**config.mk**
```make
export PLATFORM = ihp-sg13g2
export DESIGN_NAME = acc_cpu_gen_flat
export DESIGN_NICKNAME = d
export VERILOG_FILES = /design/src/rtl/acc_cpu_gen_pkg.sv /design/src/rtl/acc_cpu_gen_if.sv /design/src/rtl/acc_cpu_gen_alu.sv /design/src/rtl/acc_cpu_gen.sv /design/src/flat_wrapper.sv
export SDC_FILE = /design/constraint.sdc
export NUM_CORES = 1
export LEC_CHECK = 0
export BUFFER_PORTS_ARGS = -buffer_cell sg13g2_buf_2
export CAP_MARGIN = 20
export CORE_ASPECT_RATIO = 0.5
export CORE_MARGIN = 20
export CORE_UTILIZATION = 45
export CTS_CLUSTER_SIZE = 8
export DETAILED_ROUTE_END_ITERATION = 16
export GPL_TIMING_DRIVEN = 0
export PLACE_DENSITY = 0.61
export SYNTH_ARGS = -nofsm -noshare
export SYNTH_HDL_FRONTEND = slang
export SYNTH_SLANG_ARGS = --single-unit
```
**constraint.sdc**
```tcl
create_clock -name clk -period 2.6 [get_ports clk]
set_clock_uncertainty 0.2 [all_clocks]
set_input_delay 0.39 -clock clk [delete_from_list [all_inputs] [get_ports clk]]
set_output_delay 0.39 -clock clk [all_outputs]
set_load 0.05 [all_outputs]
```
**src/rtl/acc_cpu_gen_pkg.sv**
```systemverilog
// acc_cpu_gen shared definitions: opcodes, FSM states, field widths.
// Optional carry feature is selected with ACC_CPU_CARRY_EN.
package acc_cpu_gen_pkg;

    localparam int OPC_W = 4;

    localparam logic [OPC_W-1:0] OP_NOP = 4'h0;
    localparam logic [OPC_W-1:0] OP_LDA = 4'h1;
    localparam logic [OPC_W-1:0] OP_STA = 4'h2;
    localparam logic [OPC_W-1:0] OP_ADD = 4'h3;
    localparam logic [OPC_W-1:0] OP_SUB = 4'h4;
    localparam logic [OPC_W-1:0] OP_AND = 4'h5;
    localparam logic [OPC_W-1:0] OP_NEG = 4'h6;
    localparam logic [OPC_W-1:0] OP_JMP = 4'h7;
    localparam logic [OPC_W-1:0] OP_JZ  = 4'h8;
    localparam logic [OPC_W-1:0] OP_ADC = 4'h9;
    localparam logic [OPC_W-1:0] OP_JC  = 4'hA;
    localparam logic [OPC_W-1:0] OP_HLT = 4'hF;

    typedef enum logic [2:0] {
        S_IDLE   = 3'd0,
        S_FETCH  = 3'd1,
        S_DECODE = 3'd2,
        S_READ   = 3'd3,
        S_WRITE  = 3'd4,
        S_HALT   = 3'd5
    } state_e;

endpackage

```
**src/rtl/acc_cpu_gen_if.sv**
```systemverilog
// Single-port memory bus between acc_cpu_gen (master) and memory (slave).
// Memory reads combinationally; writes commit on clk when write && mem_ready.
interface acc_cpu_gen_if #(
    parameter int DATA_W = 8,
    parameter int ADDR_W = 4
);
    logic              read;
    logic              write;
    logic              mem_ready;
    logic [ADDR_W-1:0] address;
    logic [DATA_W-1:0] memoryIn;
    logic [DATA_W-1:0] memoryOut;

    modport master (
        output read, write, address, memoryIn,
        input  mem_ready, memoryOut
    );

    modport slave (
        input  read, write, address, memoryIn,
        output mem_ready, memoryOut
    );
endinterface

```
**src/rtl/acc_cpu_gen_alu.sv**
```systemverilog
// Combinational datapath for LDA/ADD/SUB/AND/NEG and, with
// ACC_CPU_CARRY_EN defined, ADC plus the carry output.
module acc_cpu_gen_alu
    import acc_cpu_gen_pkg::*;
#(
    parameter int DATA_W = 8
) (
    input  logic [OPC_W-1:0]  op_i,
    input  logic [DATA_W-1:0] acc_i,
    input  logic [DATA_W-1:0] opnd_i,
`ifdef ACC_CPU_CARRY_EN
    input  logic              c_i,
    output logic              c_o,
`endif
    output logic [DATA_W-1:0] res_o
);

    localparam logic [DATA_W:0] ONE = {{DATA_W{1'b0}}, 1'b1};

    logic cy;

    always_comb begin
        cy    = 1'b0;
        res_o = acc_i;
        unique case (1'b1)
            (op_i == OP_LDA): res_o = opnd_i;
            (op_i == OP_ADD):
                {cy, res_o} = {1'b0, acc_i} + {1'b0, opnd_i};
            // carry out of acc + ~m + 1 means "no borrow"
            (op_i == OP_SUB):
                {cy, res_o} = {1'b0, acc_i} + {1'b0, ~opnd_i} + ONE;
            (op_i == OP_AND): res_o = acc_i & opnd_i;
            (op_i == OP_NEG): res_o = '0 - opnd_i;
`ifdef ACC_CPU_CARRY_EN
            (op_i == OP_ADC):
                {cy, res_o} = {1'b0, acc_i} + {1'b0, opnd_i}
                            + {{DATA_W{1'b0}}, c_i};
`endif
            default: ;
        endcase
    end

`ifdef ACC_CPU_CARRY_EN
    assign c_o = cy;
`else
    logic unused_cy;
    assign unused_cy = cy;
`endif

endmodule

```
**src/rtl/acc_cpu_gen.sv**
```systemverilog
// Multicycle accumulator CPU, parametrised data/address width, wait states.
// Define ACC_CPU_CARRY_EN to add the carry flag with ADC and JC opcodes.
module acc_cpu_gen
    import acc_cpu_gen_pkg::*;
#(
    parameter int DATA_W = 8,
    parameter int ADDR_W = 4
) (
    input  logic              clk,
    input  logic              reset,
    acc_cpu_gen_if.master     bus,
    output logic              halted,
    output logic [DATA_W-1:0] acc_out
);

    if (DATA_W < ADDR_W + OPC_W) begin : g_width_chk
        $fatal(1, "acc_cpu_gen: DATA_W must be >= ADDR_W+4");
    end

    state_e            state_q;
    logic [ADDR_W-1:0] pc_q;
    logic [DATA_W-1:0] acc_q;
    logic [DATA_W-1:0] ir_q;
    logic [DATA_W-1:0] wd_q;

    logic [OPC_W-1:0]  op;
    logic [ADDR_W-1:0] opa;
    logic [DATA_W-1:0] alu_res;

    assign op  = ir_q[DATA_W-1 -: OPC_W];
    assign opa = ir_q[ADDR_W-1:0];

    // middle instruction bits carry no meaning
    logic unused_ir;
    assign unused_ir = ^ir_q;

`ifdef ACC_CPU_CARRY_EN
    logic c_q;
    logic alu_c;

    acc_cpu_gen_alu #(.DATA_W(DATA_W)) u_alu (
        .op_i   (op),
        .acc_i  (acc_q),
        .opnd_i (bus.memoryOut),
        .c_i    (c_q),
        .c_o    (alu_c),
        .res_o  (alu_res)
    );
`else
    acc_cpu_gen_alu #(.DATA_W(DATA_W)) u_alu (
        .op_i   (op),
        .acc_i  (acc_q),
        .opnd_i (bus.memoryOut),
        .res_o  (alu_res)
    );
`endif

    always_comb begin
        bus.read     = 1'b0;
        bus.write    = 1'b0;
        bus.address  = '0;
        bus.memoryIn = '0;
        unique case (state_q)
            S_FETCH: begin
                bus.address = pc_q;
                bus.read    = 1'b1;
            end
            S_READ: begin
                bus.address = opa;
                bus.read    = 1'b1;
            end
            S_WRITE: begin
                bus.address  = opa;
                bus.write    = 1'b1;
                bus.memoryIn = wd_q;
            end
            default: ;
        endcase
    end

    assign halted  = (state_q == S_HALT);
    assign acc_out = acc_q;

    always_ff @(posedge clk) begin
        if (reset) begin
            state_q <= S_IDLE;
            pc_q    <= '0;
            acc_q   <= '0;
            ir_q    <= '0;
            wd_q    <= '0;
`ifdef ACC_CPU_CARRY_EN
            c_q     <= 1'b0;
`endif
        end else begin
            unique case (state_q)
                S_IDLE: state_q <= S_FETCH;
                S_FETCH: begin
                    if (bus.mem_ready) begin
                        ir_q    <= bus.memoryOut;
                        pc_q    <= pc_q + 1'b1;
                        state_q <= S_DECODE;
                    end
                end
                S_DECODE: begin
                    state_q <= S_FETCH;
                    unique case (1'b1)
                        (op == OP_JMP): pc_q <= opa;
                        (op == OP_JZ): begin
                            if (acc_q == '0) pc_q <= opa;
                        end
`ifdef ACC_CPU_CARRY_EN
                        (op == OP_JC): begin
                            if (c_q) pc_q <= opa;
                        end
                        (op == OP_ADC): state_q <= S_READ;
`endif
                        (op == OP_HLT): state_q <= S_HALT;
                        (op == OP_STA): begin
                            wd_q    <= acc_q;
                            state_q <= S_WRITE;
                        end
                        (op == OP_LDA || op == OP_ADD ||
                         op == OP_SUB || op == OP_AND ||
                         op == OP_NEG): state_q <= S_READ;
                        default: ;
                    endcase
                end
                S_READ: begin
                    if (bus.mem_ready) begin
                        if (op == OP_NEG) begin
                            wd_q    <= alu_res;
                            state_q <= S_WRITE;
                        end else begin
                            acc_q   <= alu_res;
`ifdef ACC_CPU_CARRY_EN
                            if (op == OP_ADD || op == OP_SUB ||
                                op == OP_ADC)
                                c_q <= alu_c;
`endif
                            state_q <= S_FETCH;
                        end
                    end
                end
                S_WRITE: begin
                    if (bus.mem_ready) state_q <= S_FETCH;
                end
                S_HALT: state_q <= S_HALT;
                default: state_q <= S_IDLE;
            endcase
        end
    end

endmodule

```
**src/flat_wrapper.sv**
```systemverilog
// flat-port wrapper written by rule: the top's interface ports become plain ports
module acc_cpu_gen_flat import acc_cpu_gen_pkg::*;
#(
    parameter int DATA_W = 8,
    parameter int ADDR_W = 4
)
  (clk, reset, halted, acc_out, bus_read, bus_write, bus_address, bus_memoryIn, bus_mem_ready, bus_memoryOut);
  acc_cpu_gen_if #(.DATA_W(DATA_W), .ADDR_W(ADDR_W)) bus_i ();
  input  logic clk;
  input  logic reset;
  output logic halted;
  output logic [DATA_W-1:0] acc_out;
  output wire logic [$bits(bus_i.read)-1:0] bus_read;
  output wire logic [$bits(bus_i.write)-1:0] bus_write;
  output wire logic [$bits(bus_i.address)-1:0] bus_address;
  output wire logic [$bits(bus_i.memoryIn)-1:0] bus_memoryIn;
  input wire logic [$bits(bus_i.mem_ready)-1:0] bus_mem_ready;
  input wire logic [$bits(bus_i.memoryOut)-1:0] bus_memoryOut;
  assign bus_read = bus_i.read;
  assign bus_write = bus_i.write;
  assign bus_address = bus_i.address;
  assign bus_memoryIn = bus_i.memoryIn;
  assign bus_i.mem_ready = bus_mem_ready;
  assign bus_i.memoryOut = bus_memoryOut;
  acc_cpu_gen #(.DATA_W(DATA_W), .ADDR_W(ADDR_W)) u_core (.clk(clk), .reset(reset), .bus(bus_i), .halted(halted), .acc_out(acc_out));
endmodule
```
==> metrics.md, run 1 <==
| Metric | Value |
|---|---|
| Status | `finished clean` |
| Sw Pwr | `282 µW` |
| Peak VDD IR | `3.85 mV` |
| Total internal power | `984 µW` |
| Seq pwr share | `52.7%` |
| GP Congestion | `0.481` |
| Avg WL per Cell | `around 26 µm` |
| GRT Util Overall | `8.79%` |
| Slew Limit Fails | `0` |
| Tap Count | `0` |
| RSZ-0062 raised after global routing | `false` |
| Startpoint class of the critical path | `register` |
| Ant diodes | `0` |
| HPWL Detailed | `about 12000 µm` |
| Clock Tree Buf Depth | `2` |
| First-pass GRT wire length | `23500 µm` |
| Maximum clock frequency | `0.493 GHz` |
| Clock share of power | `roughly 32%` |
| Max-fanout violation count | `0` |
| PortBufs | `29` |
| Crit Path Category | `reg -> out` |
| ANT nets after route | `0` |
| Post-CTS Setup Inserts | `0` |
| WP data required | `around 2000 ps` |
| IO Pins | `34` |
| Core Rows | `20` |
| Die span in x | `slightly below 200 µm` |
| Leak | `about 350 nW` |
| Mean post-synth cell area | `12.1 µm²` |
| Final worst slack | `571 ps` |
| Layout cell share with drive strength beyond 1 | `11.7%` |
| Pwr dens | `between 150 and 200 mW/mm²` |
| Top FF cell, synth | `dfrbpq_1` |
| Slew @ Worst Pin | `329 ps` |
| CTS Sinks | `31` |
| DRC Markers | `0` |
| #FFs+latches synth | `31` |
| Cell Area, Synth | `0.00565 mm²` |
| Initial Utilization | `47.4%` |
| Slew headroom | `86.9%` |
| Top cell by count, worst path | `buf_1` |
| Vias/cell | `~6.2` |
| Largest net degree at the start of global routing | `9` |
| CTS root buffer | `buf_8` |
| Max Cap Violations | `0` |
| Post-synthesis cell type count | `36` |
| Clock-pin slew on the worst setup and hold paths | `30 ps` |
| Cts hold-fix bufs | `0` |
| Via count | `3561` |
| Switching Fraction | `22.3%` |
| Post-cts sizing count | `0` |
| Yosys warning total | `1` |
| Antenna violations before repair | `0` |
| Congestion Overflow GR | `0` |
| Crit path cell chain | `nand2b_1, nor2_1, buf_1, buf_1, nand2_1, o21ai_1, buf_2` |
| CP max stage delay | `220 ps` |
| Final setup fails | `0` |
| Fillers | `741` |
| Crit path capture type | `output port` |
| H-Tree Depth | `3` |
| Pre-Repair DR Iteration Count | `4` |
| CTS buffer count | `9` |
| Number of global-route vias before repair | `3677` |
| Drt initial violations | `195` |
| Synthesized netlist cell count | `approximately 470` |
| Logic pwr share | `between 10% and 20%` |
| Worst slack at placement | `408 ps` |
| Minimum clock period | `2030 ps` |
| Worst-Skew Late Latency | `180 ps` |
| Setup TNS | `0 ps` |
| Final period util | `78.0%` |
| Die height | `119 µm` |
| Crit Path Max Fanout | `8` |
| Hold WC Path Type | `reg -> reg` |
| Sequential area share after synthesis | `26.9%` |
| Final hold violation count | `0` |
| Routed WL | `~15000 µm` |
| Crit path max-delay cell type | `dfrbpq_1` |
| Die ar. | `0.0237 mm²` |
| CTS tree | `built` |
| NumNets Final | `between 500 and 600` |
| Crit path DAT | `1440 ps` |
| Core area | `0.0119 mm²` |
| Area Overhead vs Synth | `16.7%` |
## worst paths after layout
check                          from           endpoint  cells after the start  slack (ps)
setup / recovery  u_core.state_q[2]     bus_address[2]                      7         570
hold / removal       u_core.wd_q[1]     u_core.wd_q[1]                      2         100
setup reg to reg  u_core.acc_out[2]  u_core.acc_out[6]                     10         580
hold reg to reg      u_core.wd_q[1]     u_core.wd_q[1]                      2         100
## power groups by stage
stage	logic [mW]	registers, mW	clock network [mW]
global placement	0.176	0.672	0
global route	0.211	0.667	0.442
finish	0.191	0.666	0.408
detailed placement	0.187	0.672	0
floorplan	0.129	0.673	0
CTS	0.188	0.666	0.417
## registers in the layout, indices dropped and copies added, names as in the netlist
name            count
u_core.pc_q         4
u_core.ir_q         8
u_core.wd_q         8
u_core.state_q      3
u_core.acc_out      8
## cells in the mapped netlist (5+ instances only)
master	count	area share (%)
and2_1	24	3.9
buf_1	23	3.0
a21o_1	10	2.2
a21oi_1	37	5.9
a221oi_1	14	3.6
nand2b_1	14	2.2
nor3_1	20	3.2
nor4_1	6	1.2
or2_1	9	1.4
buf_2	14	2.2
nand3_1	24	3.9
a22oi_1	9	1.7
and3_1	6	1.3
nand2_1	46	5.9
nand4_1	5	0.96
dfrbpq_1	31	27
nor2b_1	18	2.9
inv_1	20	1.9
buf_4	6	1.5
nor2_1	40	5.1
xnor2_1	8	2.1
o21ai_1	53	8.5
## stage by stage
stage / instances / utilization (%) / area [µm²] / power [mW] / hold WS, ps
after global placement: 527 / 51.4 / 6130 / 0.848 / 84.5
after detailed placement: 561 / 53.4 / 6380 / 0.859 / 86.6
after global routing: 571 / 55.3 / 6600 / 1.32 / 121
after CTS: 571 / 55.3 / 6600 / 1.27 / 96.3
final: 571 / 55.3 / 6600 / 1.27 / 95.8
after floorplan: 498 / - / 5870 / 0.802 / 72.0
## metal layers
| metal | GRT usage [%] | wire length [µm] | vias up |
|---|---|---|---|
| Metal5 | 0.0591 | 26 | - |
| Metal4 | 0 | 531 | 2 |
| Metal3 | 17.0 | 7960 | 118 |
| Metal2 | 18.2 | 6350 | 1627 |
| Metal1 | - | - | 1814 |
## final cells by class
cell class	count	area (µm²)	share of cell area, %
Multi-Input combinational cell	370	3560	54.0
Sequential cell	31	1520	23.0
Timing Repair Buffer	63	510	7.73
Buffer	45	450	6.82
Tie cell	31	225	3.41
Clock buffer	9	212	3.22
Inverter	21	116	1.76
Clock inverter	1	5.44	0.0825
## cell usage in the layout, fill, tap and decap left out
master,synthesis,routed
and2_1,24,24
buf_4,6,6
inv_1,20,21
nor2_1,40,40
buf_16,1,1
nor2b_1,18,18
a21o_1,10,10
buf_8,1,10
nor3_1,20,20
o21ai_1,53,53
buf_1,23,57
or4_1,1,1
a22oi_1,9,9
nor4_1,6,6
xnor2_1,8,8
a221oi_1,14,14
or2_1,9,9
nand2_1,46,46
nand4_1,5,5
or3_1,4,4
nand3_1,24,24
and3_1,6,6
nand3b_1,4,4
buf_2,14,43
nor4_2,1,1
tiehi,1,31
and4_1,4,4
nand2_2,1,1
xor2_1,4,4
nor2b_2,2,2
a21oi_2,2,2
nand2b_1,14,14
inv_2,1,1
mux2_1,4,4
a21oi_1,37,37
dfrbpq_1,31,31
## worst max-delay path: cells and delay by family, from the launching register on
| kind | cells | cell delay [ps] |
|---|---|---|
| flops | 1 | 220 |
| compound gates | 1 | 50 |
| buf+inv | 3 | 560 |
| simple gates | 3 | 430 |
## kinds of logic (layout without fill, tap and decap cells)
group | after synthesis | count (layout) | synth area share [%]
simple gates | 229 | 229 | 36.1
other cells | 1 | 31 | 0.128
compound gates | 125 | 125 | 22.5
mux | 4 | 4 | 1.28
buf+inv | 66 | 139 | 10.0
flops | 31 | 31 | 26.9
xor+xnor | 12 | 12 | 3.08
Note: power is estimated with default switching activity, not from simulation.
==> run 2: changes to the inputs <==
--- a/config.mk
+++ b/config.mk
@@ -5,6 +5,7 @@
 export SDC_FILE = /design/constraint.sdc
 export NUM_CORES = 1
 export LEC_CHECK = 0
+export ABC_AREA = 1
 export BUFFER_PORTS_ARGS = -buffer_cell sg13g2_buf_2
 export CAP_MARGIN = 20
 export CORE_ASPECT_RATIO = 0.5
@@ -13,7 +14,7 @@
 export CTS_CLUSTER_SIZE = 8
 export DETAILED_ROUTE_END_ITERATION = 16
 export GPL_TIMING_DRIVEN = 0
-export PLACE_DENSITY = 0.61
+export PLACE_DENSITY = 0.65
 export SYNTH_ARGS = -nofsm -noshare
 export SYNTH_HDL_FRONTEND = slang
 export SYNTH_SLANG_ARGS = --single-unit
==> constraint.sdc (replaced) <==
create_clock -name clk -period 1.72 [get_ports clk]
set_clock_uncertainty 0.2 [all_clocks]
set_input_delay 0.258 -clock clk [delete_from_list [all_inputs] [get_ports clk]]
set_output_delay 0.258 -clock clk [all_outputs]
set_load 0.05 [all_outputs]
==> metrics.md, run 2 <==
| Metric | Value |
|---|---|
| Post-synthesis cell type count | `28 (-22%)` |
| Most frequent cells after synthesis | `inv_1, nand2_1, a21oi_1` |
| Capture point of the worst path | `u_core.wd_q[6]` |
| Startpoint class of the critical path | `register` |
| PortBufs | `33 (+14%)` |
| First-pass GRT wire length | `19300 µm (-18%)` |
| Status | `finished, violations left` |
| Crit Path Max Fanout | `3 (-5)` |
| Max-fanout violation count | `0 (unchanged)` |
| Slew @ Worst Pin | `407 ps (+77.9 ps)` |
| WP data required | `1560 ps (-450 ps)` |
| HPWL Detailed | `8630 µm (-28%)` |
| CP Launch Point | `u_core.acc_out[2]` |
| Final setup fails | `3 (+3)` |
| Via count | `3047 (-14%)` |
| Slew headroom | `83.8% (-3.1 points)` |
| GP Congestion | `0.531 (+10%)` |
| Pwr dens | `382 mW/mm² (+99%)` |
| Failing checks | `setup timing` |
| Most common cell after layout, fill and taps aside | `buf_1` |
| Yosys warning total | `1 (unchanged)` |
| Ant diodes | `0 (unchanged)` |
| Crit path capture type | `register` |
| Layout cell share with drive strength beyond 1 | `25.1% (+13 points)` |
| Die height | `110 µm (-7.4%)` |
| Largest net degree at the start of global routing | `9 (unchanged)` |
| CTS Sinks | `31 (unchanged)` |
| CTS buffer count | `9 (unchanged)` |
| Leak | `216 nW (-39%)` |
| Flop2flop setup slack | `-100 ps (-680 ps)` |
| Sw Pwr | `639 µW (+130%)` |
| Avg WL per Cell | `23.0 µm (-12%)` |
| Die ar. | `0.0200 mm² (-16%)` |
| ANT nets after route | `0 (unchanged)` |
| RSZ-0062 raised after global routing | `true` |
| Top FF cell, synth | `dfrbpq_1` |
| Final hold slack | `70.3 ps (-25.5 ps)` |
| Leading area contributor after synthesis | `dfrbpq_1` |
| Tap Count | `0 (unchanged)` |
| Final hold violation count | `0 (unchanged)` |
| Routed WL | `12400 µm (-17%)` |
| CTS root buffer | `buf_8` |
| Number of global-route vias before repair | `2994 (-19%)` |
| Seq pwr share | `47.6% (-5.1 points)` |
| Hold WC Path Type | `in -> reg` |
| DRC Markers | `0 (unchanged)` |
| Sequential area share after synthesis | `34.0% (+7.1 points)` |
| Crit Path Category | `reg -> reg` |
| Initial Utilization | `49.4% (+2.1 points)` |
| Most frequent cell after synthesis | `inv_1` |
| Core Rows | `17 (-15%)` |
| Logic pwr share | `24.5% (+9.4 points)` |
| Congestion Overflow GR | `0 (unchanged)` |
| Max Cap Violations | `0 (unchanged)` |
| Slew Limit Fails | `0 (unchanged)` |
| #FFs+latches synth | `31 (unchanged)` |
| Clock-pin slew on the worst setup and hold paths | `30 ps (about the same)` |
| NumNets Final | `544 (-6.7%)` |
| Clock Tree Buf Depth | `2 (unchanged)` |
| Core area | `0.00904 mm² (-24%)` |
| Crit path DAT | `1660 ps (+220 ps)` |
| R2R Path Start | `u_core.acc_out[2]` |
| Total internal power | `1.71 mW (+74%)` |
| Final worst slack | `-96.5 ps (-668 ps)` |
| Peak VDD IR | `7.85 mV (+100%)` |
| Minimum clock period | `1820 ps` |
| H-Tree Depth | `3 (unchanged)` |
| Mean post-synth cell area | `12.0 µm² (-0.64%)` |
| Area Overhead vs Synth | `37.8%` |
| Die span in x | `181 µm (-8.9%)` |
| Final core occ | `68.1% (+13 points)` |
| FF-to-FF path depth | `14 (+4)` |
| Synthesized netlist cell count | `372 (-21%)` |
| Antenna violations before repair | `0 (unchanged)` |
| Most frequent cells in the layout | `buf_1, inv_1, o21ai_1` |
| Post-synth top area share | `34.0% (+7.1 points)` |
| Clock share of power | `28.0% (-4.2 points)` |
| Final period util | `106%` |
| Switching Fraction | `27.2% (+4.9 points)` |
| Vias/cell | `5.66 (-9.2%)` |
| CTS tree | `built` |
| R2R Path End | `u_core.wd_q[6]` |
| Maximum clock frequency | `0.551 GHz` |
| Pre-Repair DR Iteration Count | `4 (unchanged)` |
| IO Pins | `34 (unchanged)` |
| GRT Util Overall | `8.33% (-0.46 points)` |
| Worst-Skew Late Latency | `170 ps (about the same)` |
| Cell Area, Synth | `0.00447 mm² (-21%)` |
| Synth area leaders | `dfrbpq_1, a21oi_1, o21ai_1` |
| Drt initial violations | `334 (+71%)` |
## run 2: cell type report
class,instances,area (µm²)
fill,476,2880
multi-input combinational,271,2630
sequential,31,1530
timing repair buffer,120,1040
inverter,63,388
clock buffer,15,256
tie,31,225
buffer,6,78.0
clock inverter,1,5.44
## run 2: how the worst min path moves through the flow
stage                               from              to  slack, ps  depth (start not counted)
after floorplan           u_core.wd_q[3]  u_core.wd_q[3]         80                          2
after detailed placement  u_core.wd_q[6]  u_core.wd_q[6]         90                          2
final                              reset  u_core.wd_q[2]         70                          2
after global placement    u_core.wd_q[3]  u_core.wd_q[3]         90                          2
after CTS                          reset  u_core.wd_q[2]         60                          2
after global routing               reset  u_core.wd_q[2]         60                          2
## run 2: kinds of logic after synthesis
| group | share of synthesized area [%] |
|---|---|
| compound gates | 23.4 |
| xor+xnor | 2.28 |
| buf+inv | 9.91 |
| flops | 34.0 |
| other cells | 0.163 |
| simple gates | 30.3 |
## run 2: per-layer routing
metal,wire length (µm),vias to the layer above,track usage [%]
Metal2,5570,1361,18.4
Metal5,39,-,0
Metal1,-,1563,-
Metal4,595,5,0.320
Metal3,6200,118,15.0
## run 2: through the flow
| stage | TNS (ps) | setup WS, ps | area (µm²) | cells | total power, mW |
|---|---|---|---|---|---|
| final | -208 | -96.5 | 6150 | 538 | 2.35 |
| after global routing | -1070 | -216 | 6150 | 538 | 2.45 |
| after CTS | -27.1 | -25.1 | 5870 | 524 | 2.28 |
| after detailed placement | -2700 | -287 | 5060 | 444 | 1.57 |
| after global placement | -948 | -247 | 5000 | 435 | 1.55 |
| after floorplan | 0 | 29.0 | 4700 | 402 | 1.43 |
## run 2: power by group through the flow
stage | combinational (mW) | clock, mW | sequential, mW
final | 0.575 | 0.658 | 1.12
after CTS | 0.497 | 0.668 | 1.12
after global placement | 0.426 | 0 | 1.12
after detailed placement | 0.445 | 0 | 1.12
after global routing | 0.625 | 0.704 | 1.12
after floorplan | 0.308 | 0 | 1.13
## run 2: what timing repair did
action	CTS	global route
gates resized for setup	21	46
setup endpoints to repair	19	27
hold buffers	0	0
pin swaps	18	29
setup buffers	64	35
## run 2: critical path: stages, from the launching register on
cell      delay [ps]
dfrbpq_2         190
xor2_1           130
buf_2            130
buf_8             80
inv_4             30
nand2_2           30
nand2_2           50
nand2_2           40
nand3b_1         120
nand3_1           90
nand2_2           80
o21ai_1          100
nand3_1          130
o21ai_1          200
a21oi_1          100
==> run 3: changes to the inputs <==
==> constraint.sdc (replaced) <==
create_clock -name clk -period 1.72 [get_ports clk]
set_clock_uncertainty 0.2 [all_clocks]
set_input_delay 0.086 -clock clk [delete_from_list [all_inputs] [get_ports clk]]
set_output_delay 0.086 -clock clk [all_outputs]
set_load 0.05 [all_outputs]
==> metrics.md, run 3 (synthesis results as in run 2) <==
| Metric | Value |
|---|---|
| CTS tree | `built` |
| H-Tree Depth | `3 (unchanged)` |
| Layout cell share with drive strength beyond 1 | `21.9% (-3.2 points)` |
| Largest net degree at the start of global routing | `9 (unchanged)` |
| Clock-pin slew on the worst setup and hold paths | `30 ps (about the same)` |
| GRT Util Overall | `8.04% (-0.30 points)` |
| Vias/cell | `5.76 (+1.7%)` |
| Congestion Overflow GR | `0 (unchanged)` |
| Number of global-route vias before repair | `2917 (-2.6%)` |
| DRC Markers | `0 (unchanged)` |
| NumNets Final | `522 (-4.0%)` |
| CTS root buffer | `buf_8` |
| Placed instance area | `0.00506 mm² (about the same)` |
| PortBufs | `33 (unchanged)` |
| Die height | `110 µm (unchanged)` |
| Most common cell after layout, fill and taps aside | `buf_1` |
| ANT nets after route | `0 (unchanged)` |
| Peak VDD IR | `6.40 mV (-19%)` |
| Avg WL per Cell | `23.1 µm (+0.30%)` |
| Crit path capture type | `register` |
| RSZ-0062 raised after global routing | `true` |
| Routed WL | `11900 µm (-3.8%)` |
| WP data required | `1560 ps (about the same)` |
| Via count | `2972 (-2.5%)` |
| IO Pins | `34 (unchanged)` |
| Fillers | `497 (+4.4%)` |
| Register area | `0.00153 mm² (-0.36%)` |
| Crit Path Category | `reg -> reg` |
| Area occupied by multi-input gates | `0.00261 mm² (-0.76%)` |
| Die ar. | `0.0200 mm² (unchanged)` |
| Antenna violations before repair | `0 (unchanged)` |
| Hold WC Path Type | `in -> reg` |
| Worst slack at placement | `-192 ps (+94.9 ps)` |
| Area Overhead vs Synth | `33.8%` |
| CTS Sinks | `31 (unchanged)` |
| Setup TNS | `-193 ps (+15.3 ps)` |
| Drt initial violations | `213 (-36%)` |
| Worst-Skew Late Latency | `170 ps (about the same)` |
| First-pass GRT wire length | `18400 µm (-4.6%)` |
| GP Congestion | `0.531 (about the same)` |
| Slew headroom | `90.7% (+7.0 points)` |
| CTS buffer count | `9 (unchanged)` |
| Final period util | `107% (+1.3 points)` |
| Clock Tree Buf Depth | `2 (unchanged)` |
| HPWL Detailed | `8700 µm (+0.79%)` |
| Maximum clock frequency | `0.544 GHz (-1.2%)` |
| Pre-Repair DR Iteration Count | `4 (unchanged)` |
| Crit path DAT | `1680 ps (+20 ps)` |
| Most frequent cells in the layout | `buf_1, inv_1, nand2_1, o21ai_1, a21oi_1` |
| Slew @ Worst Pin | `233 ps (-174 ps)` |
| Failing checks | `setup timing` |
| Slew Limit Fails | `0 (unchanged)` |
| Crit Path Max Fanout | `3 (unchanged)` |
| Final hold slack | `64.8 ps (-5.42 ps)` |
| Initial Utilization | `49.4% (unchanged)` |
| Core area | `0.00904 mm² (unchanged)` |
| Ant diodes | `0 (unchanged)` |
| Leak | `221 nW (+2.5%)` |
| Max Cap Violations | `0 (unchanged)` |
| Die span in x | `181 µm (unchanged)` |
| Minimum clock period | `1840 ps (+22.1 ps)` |
| Startpoint class of the critical path | `register` |
| Final worst slack | `-119 ps (-22.1 ps)` |
| Pwr dens | `388 mW/mm² (+1.5%)` |
| Status | `finished, violations left` |
| Core Rows | `17 (unchanged)` |
| Final hold violation count | `0 (unchanged)` |
| Post-route cell area | `0.00597 mm² (-2.9%)` |
| Max-fanout violation count | `0 (unchanged)` |
| Tap Count | `0 (unchanged)` |
| Final setup fails | `2 (-1)` |
-- run 3: changes by cell type in the layout (fill, tap and decap cells not counted), sizes merged --
cell,previous run,this run
buf,141,110
dlygate4sd3,0,9
-- run 3: worst max-delay path, cell delays in order, from the launching register on --
cell and delay [ps]:
dfrbpq_2 190, xor2_1 180, buf_2 140, inv_4 30
nand2_2 40, nand2_2 50, nand2_2 50, nand3b_1 120
nand3_1 100, nand2_2 80, o21ai_1 100, nand3_1 140
o21ai_1 210, a21oi_1 100
-- run 3: final cells by class --
type                    count  area share [%]
tie cells                  31            3.77
repair buffers             98            15.1
multi-input cells         271            43.7
clock buffers              15            4.28
plain buffers               6            1.28
flip-flops and latches     31            25.5
clock inverters             1          0.0911
inverters                  63            6.32
-- run 3: final timing paths --
kind / from / to / slack [ps] / cells after the start
worst max-delay path: u_core.acc_out[2] / u_core.wd_q[6] / -120 / 13
worst min-delay path: bus_memoryOut[0] / u_core.acc_out[0] / 60 / 3
worst max register to register: u_core.acc_out[2] / u_core.wd_q[6] / -120 / 13
worst min register to register: u_core.wd_q[6] / u_core.wd_q[6] / 90 / 2
-- run 3: repair_timing --
item / 4_1_cts / 5_1_grt
hold buffers: 9 / 0
setup buffers: 29 / 22
endpoints found under the hold margin: 13 / 0
gates resized for setup: 14 / 29
endpoints found under the setup margin: 18 / 26
pin swaps: 12 / 23
-- run 3: power breakdown --
part / total [mW] / switching (mW) / internal (mW)
combinational: 0.541 / 0.344 / 0.197
clock: 0.658 / 0.234 / 0.424
sequential: 1.12 / 0.0459 / 1.07
-- run 3: per-layer routing --
| metal | routed length [µm] | GRT usage, % | share of wire (%) |
|---|---|---|---|
| Metal5 | 0 | 0.139 | 0 |
| Metal2 | 5300 | 17.3 | 44 |
| Metal4 | 532 | 0.0914 | 4.5 |
| Metal3 | 6090 | 14.8 | 51 |
-- run 3: metrics by stage --
step                util [%]  cells  total power, mW
finish                  66.1    516             2.32
global route            66.1    516             2.42
CTS                     63.4    497             2.28
detailed placement      56.0    444             1.57
global placement        55.3    435             1.55
floorplan                  -    402             1.43
